[config.mk]
export PLATFORM = asap7
export DESIGN_NAME = alu_cmd_ctrl_flat
export DESIGN_NICKNAME = d
export VERILOG_FILES = /design/src/rtl/alu_cmd_ctrl_if.sv /design/src/rtl/alu_cmd_ctrl.sv /design/src/flat_wrapper.sv
export SDC_FILE = /design/constraint.sdc
export NUM_CORES = 1
export LEC_CHECK = 0
export BUFFER_PORTS_ARGS = -buffer_cell BUFx2_ASAP7_75t_R
export CELL_PAD_IN_SITES_DETAIL_PLACEMENT = 0
export CELL_PAD_IN_SITES_GLOBAL_PLACEMENT = 1
export CORE_ASPECT_RATIO = 1.2
export CORE_UTILIZATION = 38
export CORNER = BC
export CTS_BUF_LIST = BUFx4_ASAP7_75t_R
export DETAILED_ROUTE_END_ITERATION = 7
export GPL_TIMING_DRIVEN = 0
export HOLD_SLACK_MARGIN = 12.0
export PLACE_DENSITY = 0.88
export SETUP_SLACK_MARGIN = 15.0
export SYNTH_ARGS = -nofsm -noshare
export SYNTH_HDL_FRONTEND = slang
export SYNTH_SLANG_ARGS = --single-unit
[constraint.sdc]
# times in ps, capacitances in fF
create_clock -name CLK -period 250 [get_ports CLK]
set_input_delay 12.5 -clock CLK [delete_from_list [all_inputs] [get_ports CLK]]
set_output_delay 12.5 -clock CLK [all_outputs]
set_load 2 [all_outputs]
[src/rtl/alu_cmd_ctrl_if.sv]
// Command, ALU-side and response signals of the ALU command controller.
// The controller sits on the slave modport; the requester/ALU side uses master.
interface alu_cmd_ctrl_if #(
    parameter int WIDTHA   = 16,
    parameter int WIDTHART = 32
);
    logic                cmd_valid;
    logic                cmd_ready;
    logic [3:0]          cmd_fun;
    logic [WIDTHA-1:0]   cmd_a;
    logic [WIDTHA-1:0]   cmd_b;

    logic [WIDTHA-1:0]   alu_a;
    logic [WIDTHA-1:0]   alu_b;
    logic [3:0]          alu_fun;

    logic [WIDTHART-1:0] arith_out;
    logic                carry_out;
    logic                arith_flag;
    logic [WIDTHA-1:0]   logic_out;
    logic                logic_flag;
    logic [WIDTHA-1:0]   cmp_out;
    logic                cmp_flag;
    logic [WIDTHA-1:0]   shift_out;
    logic                shift_flag;

    logic                rsp_valid;
    logic                rsp_ready;
    logic [WIDTHART-1:0] rsp_data;
    logic                rsp_carry;
    logic                rsp_err;

    modport master (
        output cmd_valid, cmd_fun, cmd_a, cmd_b, rsp_ready,
        output arith_out, carry_out, arith_flag, logic_out, logic_flag,
        output cmp_out, cmp_flag, shift_out, shift_flag,
        input  cmd_ready, alu_a, alu_b, alu_fun,
        input  rsp_valid, rsp_data, rsp_carry, rsp_err
    );

    modport slave (
        input  cmd_valid, cmd_fun, cmd_a, cmd_b, rsp_ready,
        input  arith_out, carry_out, arith_flag, logic_out, logic_flag,
        input  cmp_out, cmp_flag, shift_out, shift_flag,
        output cmd_ready, alu_a, alu_b, alu_fun,
        output rsp_valid, rsp_data, rsp_carry, rsp_err
    );
endinterface

[src/rtl/alu_cmd_ctrl.sv]
// Sequences one ALU command at a time: latch operands, wait for the class flag, return a response.
// Optional SAMPLE timeout enabled by defining ALU_CMD_CTRL_TIMEOUT_EN.
module alu_cmd_ctrl #(
    parameter int WIDTHA   = 16,
    parameter int WIDTHART = 32,
    parameter int TIMEOUT  = 15
) (
    input  logic         CLK,
    input  logic         RST,
    alu_cmd_ctrl_if.slave bus,
    output logic [1:0]   fsm_state
);
    // Both channels transfer on a rising edge where valid and ready are both 1;
    // a producer holds valid and its payload stable until that edge.
    typedef enum logic [1:0] {
        IDLE   = 2'd0,
        WAIT   = 2'd1,
        SAMPLE = 2'd2,
        RESP   = 2'd3
    } state_t;

    state_t              state;
    logic                exp_flag;
    logic [WIDTHART-1:0] exp_data;
    logic                exp_carry;

    assign fsm_state = state;

    // Only the class selected by the latched function may complete the op.
    always_comb begin
        exp_flag  = 1'b0;
        exp_data  = '0;
        exp_carry = 1'b0;
        case (bus.alu_fun[3:2])
            2'b00: begin
                exp_flag  = bus.arith_flag;
                exp_data  = bus.arith_out;
                exp_carry = bus.carry_out;
            end
            2'b01: begin
                exp_flag = bus.logic_flag;
                exp_data = WIDTHART'(bus.logic_out);
            end
            2'b10: begin
                exp_flag = bus.cmp_flag;
                exp_data = WIDTHART'(bus.cmp_out);
            end
            default: begin
                exp_flag = bus.shift_flag;
                exp_data = WIDTHART'(bus.shift_out);
            end
        endcase
    end

`ifdef ALU_CMD_CTRL_TIMEOUT_EN
    localparam int CNT_W = $clog2(TIMEOUT + 1);
    logic [CNT_W-1:0] tmo_cnt;
    logic [CNT_W-1:0] tmo_nxt;
    logic             err;

    assign tmo_nxt     = tmo_cnt + 1'b1;
    assign bus.rsp_err = err;
`else
    assign bus.rsp_err = 1'b0;
`endif

    always_ff @(posedge CLK or posedge RST) begin
        if (RST) begin
            state         <= IDLE;
            bus.cmd_ready <= 1'b1;
            bus.alu_a     <= '0;
            bus.alu_b     <= '0;
            bus.alu_fun   <= '0;
            bus.rsp_valid <= 1'b0;
            bus.rsp_data  <= '0;
            bus.rsp_carry <= 1'b0;
`ifdef ALU_CMD_CTRL_TIMEOUT_EN
            tmo_cnt       <= '0;
            err           <= 1'b0;
`endif
        end else begin
            case (state)
                IDLE: begin
                    if (bus.cmd_valid && bus.cmd_ready) begin
                        bus.alu_a     <= bus.cmd_a;
                        bus.alu_b     <= bus.cmd_b;
                        bus.alu_fun   <= bus.cmd_fun;
                        bus.cmd_ready <= 1'b0;
                        state         <= WAIT;
                    end
                end
                // Flags seen here still belong to the previous operation.
                WAIT: begin
                    state <= SAMPLE;
`ifdef ALU_CMD_CTRL_TIMEOUT_EN
                    tmo_cnt <= '0;
`endif
                end
                SAMPLE: begin
                    if (exp_flag) begin
                        bus.rsp_data  <= exp_data;
                        bus.rsp_carry <= exp_carry;
                        bus.rsp_valid <= 1'b1;
                        state         <= RESP;
`ifdef ALU_CMD_CTRL_TIMEOUT_EN
                        err           <= 1'b0;
                    end else begin
                        tmo_cnt <= tmo_nxt;
                        if (tmo_nxt == CNT_W'(TIMEOUT)) begin
                            bus.rsp_data  <= '0;
                            bus.rsp_carry <= 1'b0;
                            bus.rsp_valid <= 1'b1;
                            err           <= 1'b1;
                            state         <= RESP;
                        end
`endif
                    end
                end
                default: begin
                    if (bus.rsp_ready) begin
                        bus.rsp_valid <= 1'b0;
                        bus.cmd_ready <= 1'b1;
                        state         <= IDLE;
                    end
                end
            endcase
        end
    end
endmodule

[src/flat_wrapper.sv]
// flat-port wrapper written by rule: the top's interface ports become plain ports
module alu_cmd_ctrl_flat 
#(
    parameter int WIDTHA   = 16,
    parameter int WIDTHART = 32,
    parameter int TIMEOUT  = 15
)
  (CLK, RST, fsm_state, bus_cmd_valid, bus_cmd_fun, bus_cmd_a, bus_cmd_b, bus_rsp_ready, bus_arith_out, bus_carry_out, bus_arith_flag, bus_logic_out, bus_logic_flag, bus_cmp_out, bus_cmp_flag, bus_shift_out, bus_shift_flag, bus_cmd_ready, bus_alu_a, bus_alu_b, bus_alu_fun, bus_rsp_valid, bus_rsp_data, bus_rsp_carry, bus_rsp_err);
  alu_cmd_ctrl_if #(.WIDTHA(WIDTHA), .WIDTHART(WIDTHART)) bus_i ();
  input  logic CLK;
  input  logic RST;
  output logic [1:0] fsm_state;
  input wire logic [$bits(bus_i.cmd_valid)-1:0] bus_cmd_valid;
  input wire logic [$bits(bus_i.cmd_fun)-1:0] bus_cmd_fun;
  input wire logic [$bits(bus_i.cmd_a)-1:0] bus_cmd_a;
  input wire logic [$bits(bus_i.cmd_b)-1:0] bus_cmd_b;
  input wire logic [$bits(bus_i.rsp_ready)-1:0] bus_rsp_ready;
  input wire logic [$bits(bus_i.arith_out)-1:0] bus_arith_out;
  input wire logic [$bits(bus_i.carry_out)-1:0] bus_carry_out;
  input wire logic [$bits(bus_i.arith_flag)-1:0] bus_arith_flag;
  input wire logic [$bits(bus_i.logic_out)-1:0] bus_logic_out;
  input wire logic [$bits(bus_i.logic_flag)-1:0] bus_logic_flag;
  input wire logic [$bits(bus_i.cmp_out)-1:0] bus_cmp_out;
  input wire logic [$bits(bus_i.cmp_flag)-1:0] bus_cmp_flag;
  input wire logic [$bits(bus_i.shift_out)-1:0] bus_shift_out;
  input wire logic [$bits(bus_i.shift_flag)-1:0] bus_shift_flag;
  output wire logic [$bits(bus_i.cmd_ready)-1:0] bus_cmd_ready;
  output wire logic [$bits(bus_i.alu_a)-1:0] bus_alu_a;
  output wire logic [$bits(bus_i.alu_b)-1:0] bus_alu_b;
  output wire logic [$bits(bus_i.alu_fun)-1:0] bus_alu_fun;
  output wire logic [$bits(bus_i.rsp_valid)-1:0] bus_rsp_valid;
  output wire logic [$bits(bus_i.rsp_data)-1:0] bus_rsp_data;
  output wire logic [$bits(bus_i.rsp_carry)-1:0] bus_rsp_carry;
  output wire logic [$bits(bus_i.rsp_err)-1:0] bus_rsp_err;
  assign bus_i.cmd_valid = bus_cmd_valid;
  assign bus_i.cmd_fun = bus_cmd_fun;
  assign bus_i.cmd_a = bus_cmd_a;
  assign bus_i.cmd_b = bus_cmd_b;
  assign bus_i.rsp_ready = bus_rsp_ready;
  assign bus_i.arith_out = bus_arith_out;
  assign bus_i.carry_out = bus_carry_out;
  assign bus_i.arith_flag = bus_arith_flag;
  assign bus_i.logic_out = bus_logic_out;
  assign bus_i.logic_flag = bus_logic_flag;
  assign bus_i.cmp_out = bus_cmp_out;
  assign bus_i.cmp_flag = bus_cmp_flag;
  assign bus_i.shift_out = bus_shift_out;
  assign bus_i.shift_flag = bus_shift_flag;
  assign bus_cmd_ready = bus_i.cmd_ready;
  assign bus_alu_a = bus_i.alu_a;
  assign bus_alu_b = bus_i.alu_b;
  assign bus_alu_fun = bus_i.alu_fun;
  assign bus_rsp_valid = bus_i.rsp_valid;
  assign bus_rsp_data = bus_i.rsp_data;
  assign bus_rsp_carry = bus_i.rsp_carry;
  assign bus_rsp_err = bus_i.rsp_err;
  alu_cmd_ctrl #(.WIDTHA(WIDTHA), .WIDTHART(WIDTHART), .TIMEOUT(TIMEOUT)) u_core (.CLK(CLK), .RST(RST), .bus(bus_i), .fsm_state(fsm_state));
endmodule
==> impl_metrics.csv, run 1 <==
group,metric,value,unit
worst_setup_path,timing.rr.end,"u_core.bus.rsp_data[7]$_DFFE_PP0P_",
cts,root_buffer,"BUFx4",
yosys,yosys_warnings,1,
worst_setup_path,r2r_slack,24,ps
grt,grt_pass1_wl,2.75,mm
finish,finalNetCount,1084,
power,p_per_area,28800,nW/um2
timing,max_slew_margin,71.6,%
timing,max_slew.worst_pin.slew,90.9,ps
finish,fin_cells,1062,
floorplan,num_rows,49,
detailed_routing,wirelength,1.84,mm
yosys,synthCells,435,
timing,clock.fmax,4420,MHz
worst_setup_path,critical_path_required,284,ps
power,p_leak,51.0,nW
timing,period_needed,226,ps
power,vdd_drop_max,10.7,mV
yosys,synth.area.top_cells,"DFFASRHQNx1 (48%), NAND2x1 (11%), INVx1 (7.9%)",
hold_path,min_from,"bus_cmd_a[10]",
cts,clock_sinks,73,
placed_design,port_buffers,197,
timing,grt_setup_unrepaired,"false",
cts,clk_latency,47,ps
finish,drive_gt1_share,58.4,%
timing,setup_viol,0,
grt,grt_overflow,0,
cts,clock_path_buffers,2,
yosys,synth_common_cells,"INVx1 (104), DFFASRHQNx1 (73), NAND2x1 (71), OA21x2 (36), OA211x2 (33)",
yosys,ys_ff_latch,73,
finish,finalCoreUtilization,66.2,%
yosys,async_flop_share,100,%
worst_setup_path,reg2reg_depth,7,
timing,timing.final.crit_share,90.5,%
yosys,yosysMostFrequentCell,"INVx1",
floorplan,fp.coreArea,148,um2
finish,diodes,0,
worst_setup_path,path_class,"reg -> reg",
worst_setup_path,reg2reg_from,"u_core.bus.alu_fun[2]$_DFFE_PP0P_",
floorplan,io_pins,199,
detailed_routing,drcViolationCount,0,
floorplan,start_util,39.1,%
detailed_routing,ant_nets,0,
placed_design,globalplace.congestion,0.568,
yosys,synth-main-ff-cell,"DFFASRHQNx1",
worst_setup_path,cp-end-kind,"flip-flop",
yosys,synth_top_cell_by_area,"DFFASRHQNx1",
floorplan,die_area,206,um2
detailed_routing,vias,6177,
cts,clkTransAtPathRegs,19,ps
detailed_routing,drt_pass1_iterations,4,
detailed_routing,via_per_inst,5.82,
timing,finalHoldViolCount,0,
yosys,yosysUniqueCellTypes,26,
yosys,ys_seq_area_share,47.9,%
worst_setup_path,crit_arrival,260,ps
cts,ctsResizeCount,0,
hold_path,hp-class,"in -> reg",
worst_setup_path,path_max_fanout,10,
cts,cts_tree,"built",
yosys,synth_area_per_cell,0.133,um2
placed_design,placedCellCount,803,
yosys,netlist_area,57.8,um2
floorplan,die_w,13.3,um
grt,grt_usage,10.3,%
detailed_routing,drt_first_iter_violations,134,
worst_setup_path,worst_setup_path_start_kind,"flip-flop",
grt,grt_pass1_vias,5753,
finish,area_growth,69.4,%
run,cap_violations,0,
timing,drv_slew,0,
cts,cts_htree_levels,3,
hold_path,min_delay_path_depth,5,
cts,cts_buffers,9,
status,status,"finished, final reports clean",
timing,fin_skew,2.51,ps
placed_design,hpwlAfterDp,1.25,mm
power,power,2.82,mW
floorplan,dieHeight,15.5,um
grt,grt_start_max_net_pins,43,
detailed_routing,drt-wirelength-per-cell,1.73,um
yosys,netlist.area_leader.share,47.9,%
hold_path,hold_end,"u_core.bus.alu_a[10]$_DFFE_PP0P_",
state kept, by name (all words and copies together) (netlist names):
name,flops
u_core.bus.rsp_data,32
u_core.bus.rsp_valid,1
u_core.bus.alu_a,16
u_core.bus.cmd_ready,1
u_core.bus.alu_fun,4
u_core.bus.rsp_carry,1
u_core.bus.alu_b,16
u_core.fsm_state,2
layout by cell type, fill, tap and decap left out:
cell,instances
CKINVDCx5p33,1
OA211x2,33
INVx4,2
INVx2,6
BUFx3,5
AOI21x1,1
BUFx16f,1
BUFx4f,1
AND5x1,17
AOI22x1,1
TIEHIx1,73
AO22x1,1
NOR3x1,1
TIELOx1,1
OR5x1,16
OAI21x1,16
AND2x2,2
OA21x2,36
AOI211x1,1
BUFx6f,3
DFFASRHQNx1,73
AND3x1,1
OR3x1,4
BUFx2,462
NAND2x1,71
BUFx4,9
AO21x1,20
INVx1,103
INVx3,2
NAND3x1,1
report_power, final:
part           switching, mW  leakage [nW]  internal, mW
registers              0.148          8.53         0.700
clock network          0.171          1.06         0.101
logic                  0.803          41.4         0.894
routing by layer:
metal / share of wire [%] / wire, um / GRT usage, %
M7: 0 / 0 / 0
M6: 0 / 0 / 0
M5: 5.0 / 93 / 3.71
M4: 11 / 200 / 3.67
M3: 50 / 917 / 21.0
M2: 34 / 630 / 22.1
cells by family after synthesis:
group / Yosys count / share of synthesized area (%)
other: 2 / 0.151
AO/OA/AOI/OAI: 109 / 20.3
buffers and inverters: 138 / 12.7
flip-flops: 73 / 47.9
AND/OR/NAND/NOR: 113 / 19.0
critical path, stage by stage (launching register included):
cell         delay [ps]
DFFASRHQNx1          59
BUFx3                27
BUFx2                31
NAND2x1               8
OA211x2              26
BUFx2                14
OR5x1                35
OAI21x1               7
how the worst max path moves through the flow:
stage / start / endpoint / slack [ps] / cells after the start
global placement: RST / u_core.bus.cmd_ready$_DFFE_PP1P_ / -12 / 2
CTS: u_core.bus.alu_fun[2]$_DFFE_PP0P_ / u_core.bus.rsp_data[11]$_DFFE_PP0P_ / 26 / 7
floorplan: RST / u_core.bus.cmd_ready$_DFFE_PP1P_ / 45 / 1
detailed placement: u_core.bus.alu_fun[3]$_DFFE_PP0P_ / u_core.bus.rsp_data[4]$_DFFE_PP0P_ / 18 / 5
finish: u_core.bus.alu_fun[2]$_DFFE_PP0P_ / u_core.bus.rsp_data[7]$_DFFE_PP0P_ / 24 / 7
global route: u_core.bus.alu_fun[2]$_DFFE_PP0P_ / u_core.bus.rsp_data[2]$_DFFE_PP0P_ / 19 / 7
area by class of cell:
type | instances | area, um2
plain buffers | 31 | 2.58
clock buffers | 9 | 0.919
clock inverters | 7 | 0.744
fillers | 746 | 50.0
inverters | 107 | 4.75
multi-input cells | 222 | 22.7
flip-flops and latches | 73 | 27.7
well taps | 98 | 2.86
tie cells | 74 | 3.24
repair buffers | 441 | 32.4
through the flow:
stage               worst slack, ps  TNS (ps)  cell area (um2)  hold WS (ps)
finish                         23.8         0             97.9          12.7
global route                   18.7         0             97.9          12.1
CTS                            26.3         0             92.3          4.30
detailed placement             18.1         0             78.5          29.0
global placement              -12.5     -12.5             78.1          28.9
floorplan                      45.3         0             60.9          17.4
what timing repair did:
action	in CTS	in global routing
setup endpoints to repair	5	0
hold endpoints to repair	104	41
setup buffers	1	0
hold buffers	165	77
(Power assumes the default switching activity.)
==> run 2, diff against run 1 <==
--- a/config.mk
+++ b/config.mk
@@ -5,14 +5,14 @@
 export SDC_FILE = /design/constraint.sdc
 export NUM_CORES = 1
 export LEC_CHECK = 0
-export BUFFER_PORTS_ARGS = -buffer_cell BUFx2_ASAP7_75t_R
 export CELL_PAD_IN_SITES_DETAIL_PLACEMENT = 0
 export CELL_PAD_IN_SITES_GLOBAL_PLACEMENT = 1
 export CORE_ASPECT_RATIO = 1.2
-export CORE_UTILIZATION = 38
+export CORE_UTILIZATION = 49
 export CORNER = BC
 export CTS_BUF_LIST = BUFx4_ASAP7_75t_R
 export DETAILED_ROUTE_END_ITERATION = 7
+export DONT_BUFFER_PORTS = 1
 export GPL_TIMING_DRIVEN = 0
 export HOLD_SLACK_MARGIN = 12.0
 export PLACE_DENSITY = 0.88
==> run 2 against run 1 <==
  * The run now ends with negative hold slack unresolved
  * Power shrank 5.7%
  * Cell count shrank 17%
  * Sequential power down 0.5%
  * Via count down 8.9%
  * Utilization up 8.5 points
  * Fmax shrank 1.4%
  * Combinational power is 10% lower
  * Clock power increased by 2%
  * Worst hold slack lost 19 ps
  * Sequential share of layout area rose by 4.0 points
  * Largest power group unchanged
==> impl_metrics.csv, run 2 (synthesis gave the netlist of run 1 again) <==
group,metric,value,unit
floorplan,io_pins,199,
timing,setup_viol,0,
grt,grt_use_m4,4.48,%
timing,max_slew_margin,71.5,%
detailed_routing,drt_first_iter_violations,117,
worst_setup_path,cp_slowest_cell,"DFFASRHQNx1",
worst_setup_path,crit_chain,"INVx1 -> OR3x1 -> BUFx2 -> BUFx3 -> NAND2x1 -> OA21x2 -> BUFx2 -> BUFx2",
worst_setup_path,critical_path_required,286,ps
worst_setup_path,r2r_slack,21,ps
timing,finalWorstSetupSlack,20.7,ps
finish,largest_reg_flops,32,
timing,finalHoldViolCount,9,
placed_design,hpwlAfterDp,1.08,mm
finish,fin_area,85.7,um2
worst_setup_path,reg2reg_depth,8,
finish,layout_common_cells,"BUFx2 (294), INVx1 (103), DFFASRHQNx1 (73), TIEHIx1 (73), NAND2x1 (71)",
worst_setup_path,reg2reg_from,"u_core.fsm_state[0]$_DFFE_PP0P_",
grt,grt_pass1_vias,4727,
worst_setup_path,path_class,"reg -> reg",
worst_setup_path,worst-path-buf-inv,5,
timing,max_slew.worst_pin.slew,91.1,ps
timing,whs,-6.21,ps
placed_design,globalplace.congestion,0.556,
timing,drv_slew,0,
timing,clock.fmax,4360,MHz
grt,grt_overflow,0,
detailed_routing,drt-wirelength-per-cell,1.97,um
cts,root_buffer,"BUFx4",
run,cap_violations,0,
timing,timing.final.crit_share,91.7,%
placed_design,dpl-instance-area,64.1,um2
floorplan,start_util,50.4,%
finish,diodes,0,
finish,finalNetCount,919,
cts,clock_path_buffers,2,
worst_setup_path,crit_arrival,266,ps
worst_setup_path,worst_setup_path_start_kind,"flip-flop",
worst_setup_path,cp-end-kind,"flip-flop",
grt,use_m3,21.4,%
status,violations,"negative hold slack",
grt,grt_pass1_wl,2.30,mm
grt,busiest_layer,"M2",
grt,grt_start_max_net_pins,31,
detailed_routing,via_per_inst,6.36,
floorplan,die_area,166,um2
cts,clk_latency,47,ps
worst_setup_path,path_delay_family,"buffers and inverters",
detailed_routing,drcViolationCount,0,
finish,drive_gt1_share,49.8,%
finish,layout_commonest_cell,"BUFx2",
finish,area_growth,48.3,%
detailed_routing,wirelength,1.74,mm
finish,top_regs,"u_core.bus.rsp_data (32), u_core.bus.alu_a (16), u_core.bus.alu_b (16)",
hold_path,min_from,"bus_logic_out[6]",
grt,gr-usage-m2,22.8,%
detailed_routing,vias,5628,
cts,clkTransAtPathRegs,18,ps
floorplan,die_w,11.9,um
power,p_leak,44.6,nW
power,vdd_drop_max,12.6,mV
worst_setup_path,timing.rr.end,"u_core.bus.alu_fun[3]$_DFFE_PP0P_",
cts,cts_tree,"built",
placed_design,place_ws,20.0,ps
worst_setup_path,cpMostUsedCell,"BUFx2",
floorplan,num_rows,43,
worst_setup_path,critPathMaxStageDelay,56,ps
detailed_routing,ant_nets,0,
worst_setup_path,path_max_fanout,10,
hold_path,hp-class,"in -> reg",
timing,period_needed,229,ps
hold_path,hold_end,"u_core.bus.rsp_data[6]$_DFFE_PP0P_",
finish,largest_register,"u_core.bus.rsp_data",
status,status,"finished, violations left",
detailed_routing,drt_pass1_iterations,4,
floorplan,dieHeight,13.9,um
floorplan,fp.coreArea,115,um2
timing,fin_skew,2.74,ps
cts,cts_buffers,9,
hold_path,min_delay_path_depth,4,
timing,grt_setup_unrepaired,"false",
cts,clock_sinks,73,
grt,grt_usage,11.0,%
power,p_per_area,31000,nW/um2
timing,tns,0,ps
placed_design,port_buffers,0,
cts,cts_htree_levels,3,
power,power,2.66,mW
[run 2: power by group]
group / switching, mW / total (mW) / internal (mW)
Combinational: 0.777 / 1.53 / 0.758
Sequential: 0.144 / 0.844 / 0.700
Clock: 0.167 / 0.277 / 0.110
[run 2: area by class of cell]
| class | count | area (um2) |
|---|---|---|
| Tie cell | 74 | 3.24 |
| Fill cell | 489 | 29.0 |
| Clock buffer | 10 | 1.02 |
| Buffer | 31 | 2.58 |
| Inverter | 107 | 4.75 |
| Multi-Input combinational cell | 222 | 22.7 |
| Tap cell | 86 | 2.51 |
| Sequential cell | 73 | 27.7 |
| Clock inverter | 6 | 0.510 |
| Timing Repair Buffer | 276 | 20.7 |
[run 2: through the flow]
| step | cells | util, % |
|---|---|---|
| after floorplan | 507 | - |
| after global placement | 593 | 55.3 |
| after detailed placement | 595 | 55.9 |
| after CTS | 734 | 65.0 |
| after global routing | 885 | 74.7 |
| final | 885 | 74.7 |
[run 2: worst max path at each step]
| stage | start | to | cells past startpoint |
|---|---|---|---|
| global placement | RST | u_core.bus.cmd_ready$_DFFE_PP1P_ | 1 |
| detailed placement | u_core.bus.alu_fun[3]$_DFFE_PP0P_ | u_core.bus.rsp_data[3]$_DFFE_PP0P_ | 5 |
| CTS | u_core.bus.alu_fun[3]$_DFFE_PP0P_ | u_core.bus.rsp_data[3]$_DFFE_PP0P_ | 5 |
| global route | u_core.fsm_state[0]$_DFFE_PP0P_ | u_core.bus.alu_fun[3]$_DFFE_PP0P_ | 8 |
| floorplan | RST | u_core.bus.cmd_ready$_DFFE_PP1P_ | 1 |
| finish | u_core.fsm_state[0]$_DFFE_PP0P_ | u_core.bus.alu_fun[3]$_DFFE_PP0P_ | 8 |
[run 2: worst reg2reg max path, delay by kind of cell (launching register included)]
kind	cells	stage delay, ps
buf+inv	5	106
flops	1	56
simple gates	2	40
compound gates	1	17
[run 2: layer usage]
layer  routed length, um  up-vias
M4                   247      134
M5                   129        0
M7                     0        -
M6                     0        0
M2                   502     2864
M3                   861      567
M1                     -     2063
[run 2: repair_timing]
| item | 4_1_cts | 5_1_grt |
|---|---|---|
| endpoints found under the hold margin | 116 | 60 |
| resized for setup | 0 | 0 |
| setup buffers | 0 | 3 |
| setup endpoints to repair | 0 | 15 |
| hold buffers | 123 | 148 |
==> run 3, diff against run 2 <==
--- a/config.mk
+++ b/config.mk
@@ -16,6 +16,7 @@
 export GPL_TIMING_DRIVEN = 0
 export HOLD_SLACK_MARGIN = 12.0
 export PLACE_DENSITY = 0.88
+export RECOVER_POWER = 50
 export SETUP_SLACK_MARGIN = 15.0
 export SYNTH_ARGS = -nofsm -noshare
 export SYNTH_HDL_FRONTEND = slang
==> run 3 against run 2 <==
  * Die area is the same
  * Fmax is essentially flat
  * The run still ends with negative hold slack unresolved
  * Non-clock buffer count is the same
==> impl_metrics.csv, run 3 (synthesis gave the netlist of run 1 again) <==
group,metric,value,unit
status,status,"finished, violations left",
status,violations,"negative hold slack",
power,p_per_area,31200,nW/um2
finish,diodes,0,
timing,clock.fmax,4360,MHz
finish,drive_gt1_share,49.8,%
finish,largest_reg_flops,32,
worst_setup_path,critPathMaxStageDelay,56,ps
finish,finalNetCount,919,
timing,fin_skew,2.65,ps
hold_path,hp-class,"in -> reg",
timing,tns,0,ps
detailed_routing,wirelength,1.74,mm
timing,max_slew.worst_pin.slew,104,ps
worst_setup_path,path_max_fanout,10,
finish,layout_commonest_cell,"BUFx2",
detailed_routing,vias,5596,
placed_design,dpl-instance-area,64.1,um2
power,power,2.65,mW
grt,grt_start_max_net_pins,31,
floorplan,die_w,11.9,um
floorplan,num_rows,43,
power,p_leak,44.1,nW
grt,grt_pass1_wl,2.30,mm
timing,whs,-6.48,ps
detailed_routing,drt-wirelength-per-cell,1.97,um
detailed_routing,ant_nets,0,
finish,layout_common_cells,"BUFx2 (296), INVx1 (103), DFFASRHQNx1 (73), TIEHIx1 (73), NAND2x1 (71)",
worst_setup_path,path_class,"reg -> reg",
detailed_routing,drt_pass1_iterations,4,
floorplan,fp.coreArea,115,um2
finish,area_growth,47.5,%
worst_setup_path,critical_path_required,286,ps
cts,clkTransAtPathRegs,18,ps
grt,grt_usage,11.0,%
worst_setup_path,cpMostUsedCell,"BUFx2",
power,vdd_drop_max,12.5,mV
cts,ctsResizeCount,0,
floorplan,start_util,50.4,%
worst_setup_path,cp-end-kind,"flip-flop",
floorplan,die_area,166,um2
cts,cts_tree,"built",
placed_design,placedCellCount,595,
timing,timing.final.crit_share,91.7,%
timing,setup_viol,0,
detailed_routing,drt_first_iter_violations,113,
finish,top_regs,"u_core.bus.rsp_data (32), u_core.bus.alu_a (16), u_core.bus.alu_b (16)",
cts,root_buffer,"BUFx4",
cts,cts_htree_levels,3,
timing,period_needed,229,ps
cts,clk_latency,47,ps
timing,grt_setup_unrepaired,"false",
finish,fin_area,85.2,um2
grt,grt_pass1_vias,4727,
grt,grt_overflow,0,
detailed_routing,drcViolationCount,0,
worst_setup_path,cp_slowest_cell,"DFFASRHQNx1",
finish,fin_cells,885,
detailed_routing,via_per_inst,6.32,
worst_setup_path,crit_arrival,265,ps
placed_design,hpwlAfterDp,1.08,mm
floorplan,io_pins,199,
worst_setup_path,worst_setup_path_start_kind,"flip-flop",
cts,clock_path_buffers,2,
timing,max_slew_margin,67.4,%
worst_setup_path,crit_chain,"INVx1 -> OR3x1 -> BUFx2 -> BUFx3 -> NAND2x1 -> OA21x2 -> BUFx2 -> BUFx2",
timing,finalHoldViolCount,9,
cts,cts_buffers,9,
placed_design,port_buffers,0,
run,cap_violations,0,
placed_design,globalplace.congestion,0.556,
floorplan,dieHeight,13.9,um
timing,drv_slew,0,
cts,clock_sinks,73,
finish,largest_register,"u_core.bus.rsp_data",
[run 3: changes by cell type in the layout (fill, tap and decap cells not counted)]
cell	previous run	this run
BUFx16f	2	0
BUFx2	294	296
[run 3: final timing paths]
path / start / end / slack [ps] / depth (start not counted)
setup / recovery: u_core.fsm_state[0]$_DFFE_PP0P_ / u_core.bus.alu_fun[3]$_DFFE_PP0P_ / 21 / 8
hold / removal: bus_arith_out[1] / u_core.bus.rsp_data[1]$_DFFE_PP0P_ / -6 / 4
setup reg to reg: u_core.fsm_state[0]$_DFFE_PP0P_ / u_core.bus.alu_fun[3]$_DFFE_PP0P_ / 21 / 8
hold reg to reg: u_core.bus.rsp_data[7]$_DFFE_PP0P_ / u_core.bus.rsp_data[7]$_DFFE_PP0P_ / 38 / 1
max in group asynchronous: RST / u_core.bus.alu_b[1]$_DFFE_PP0P_ / 93 / 8
min in group asynchronous: RST / u_core.bus.rsp_carry$_DFFE_PP0P_ / 22 / 6
[run 3: where the power goes]
part	switching, mW	internal [mW]	total, mW
combinational	0.777	0.755	1.53
clock	0.168	0.110	0.278
sequential	0.144	0.701	0.845
total	1.09	1.57	2.65
[run 3: what timing repair did]
action	in CTS	in global routing
endpoints found under the setup margin	0	15
endpoints found under the hold margin	116	60
setup buffers	0	3
hold buffers	123	148
[run 3: layer usage]
metal  GRT usage (%)  wire length, um  vias to the layer above
M1                 -                -                     2063
M2              22.8              512                     2852
M3              21.4              859                      546
M4              4.48              241                      135
M5              5.76              129                        0
M6                 0                0                        0
M7                 0                0                        -
[run 3: cell type report]
class                   count  area, um2
flip-flops and latches     73       27.7
plain buffers              31       2.58
fillers                   495       29.5
tie cells                  74       3.24
clock buffers              10       1.02
clock inverters             6      0.510
repair buffers            276       20.2
inverters                 107       4.75
well taps                  86       2.51
multi-input cells         222       22.7
[run 3: critical path: cells and delay by family (launching register included)]
family	cells	cell delay (ps)
AND/OR/NAND/NOR	2	38
flip-flops	1	56
AO/OA/AOI/OAI	1	17
buffers and inverters	5	105
[run 3: through the flow]
stage / setup slack [ps] / util, %
floorplan: 45.3 / -
global placement: 4.57 / 55.3
global route: 15.6 / 74.3
detailed placement: 20.0 / 55.9
finish: 20.8 / 74.3
CTS: 15.4 / 65.0
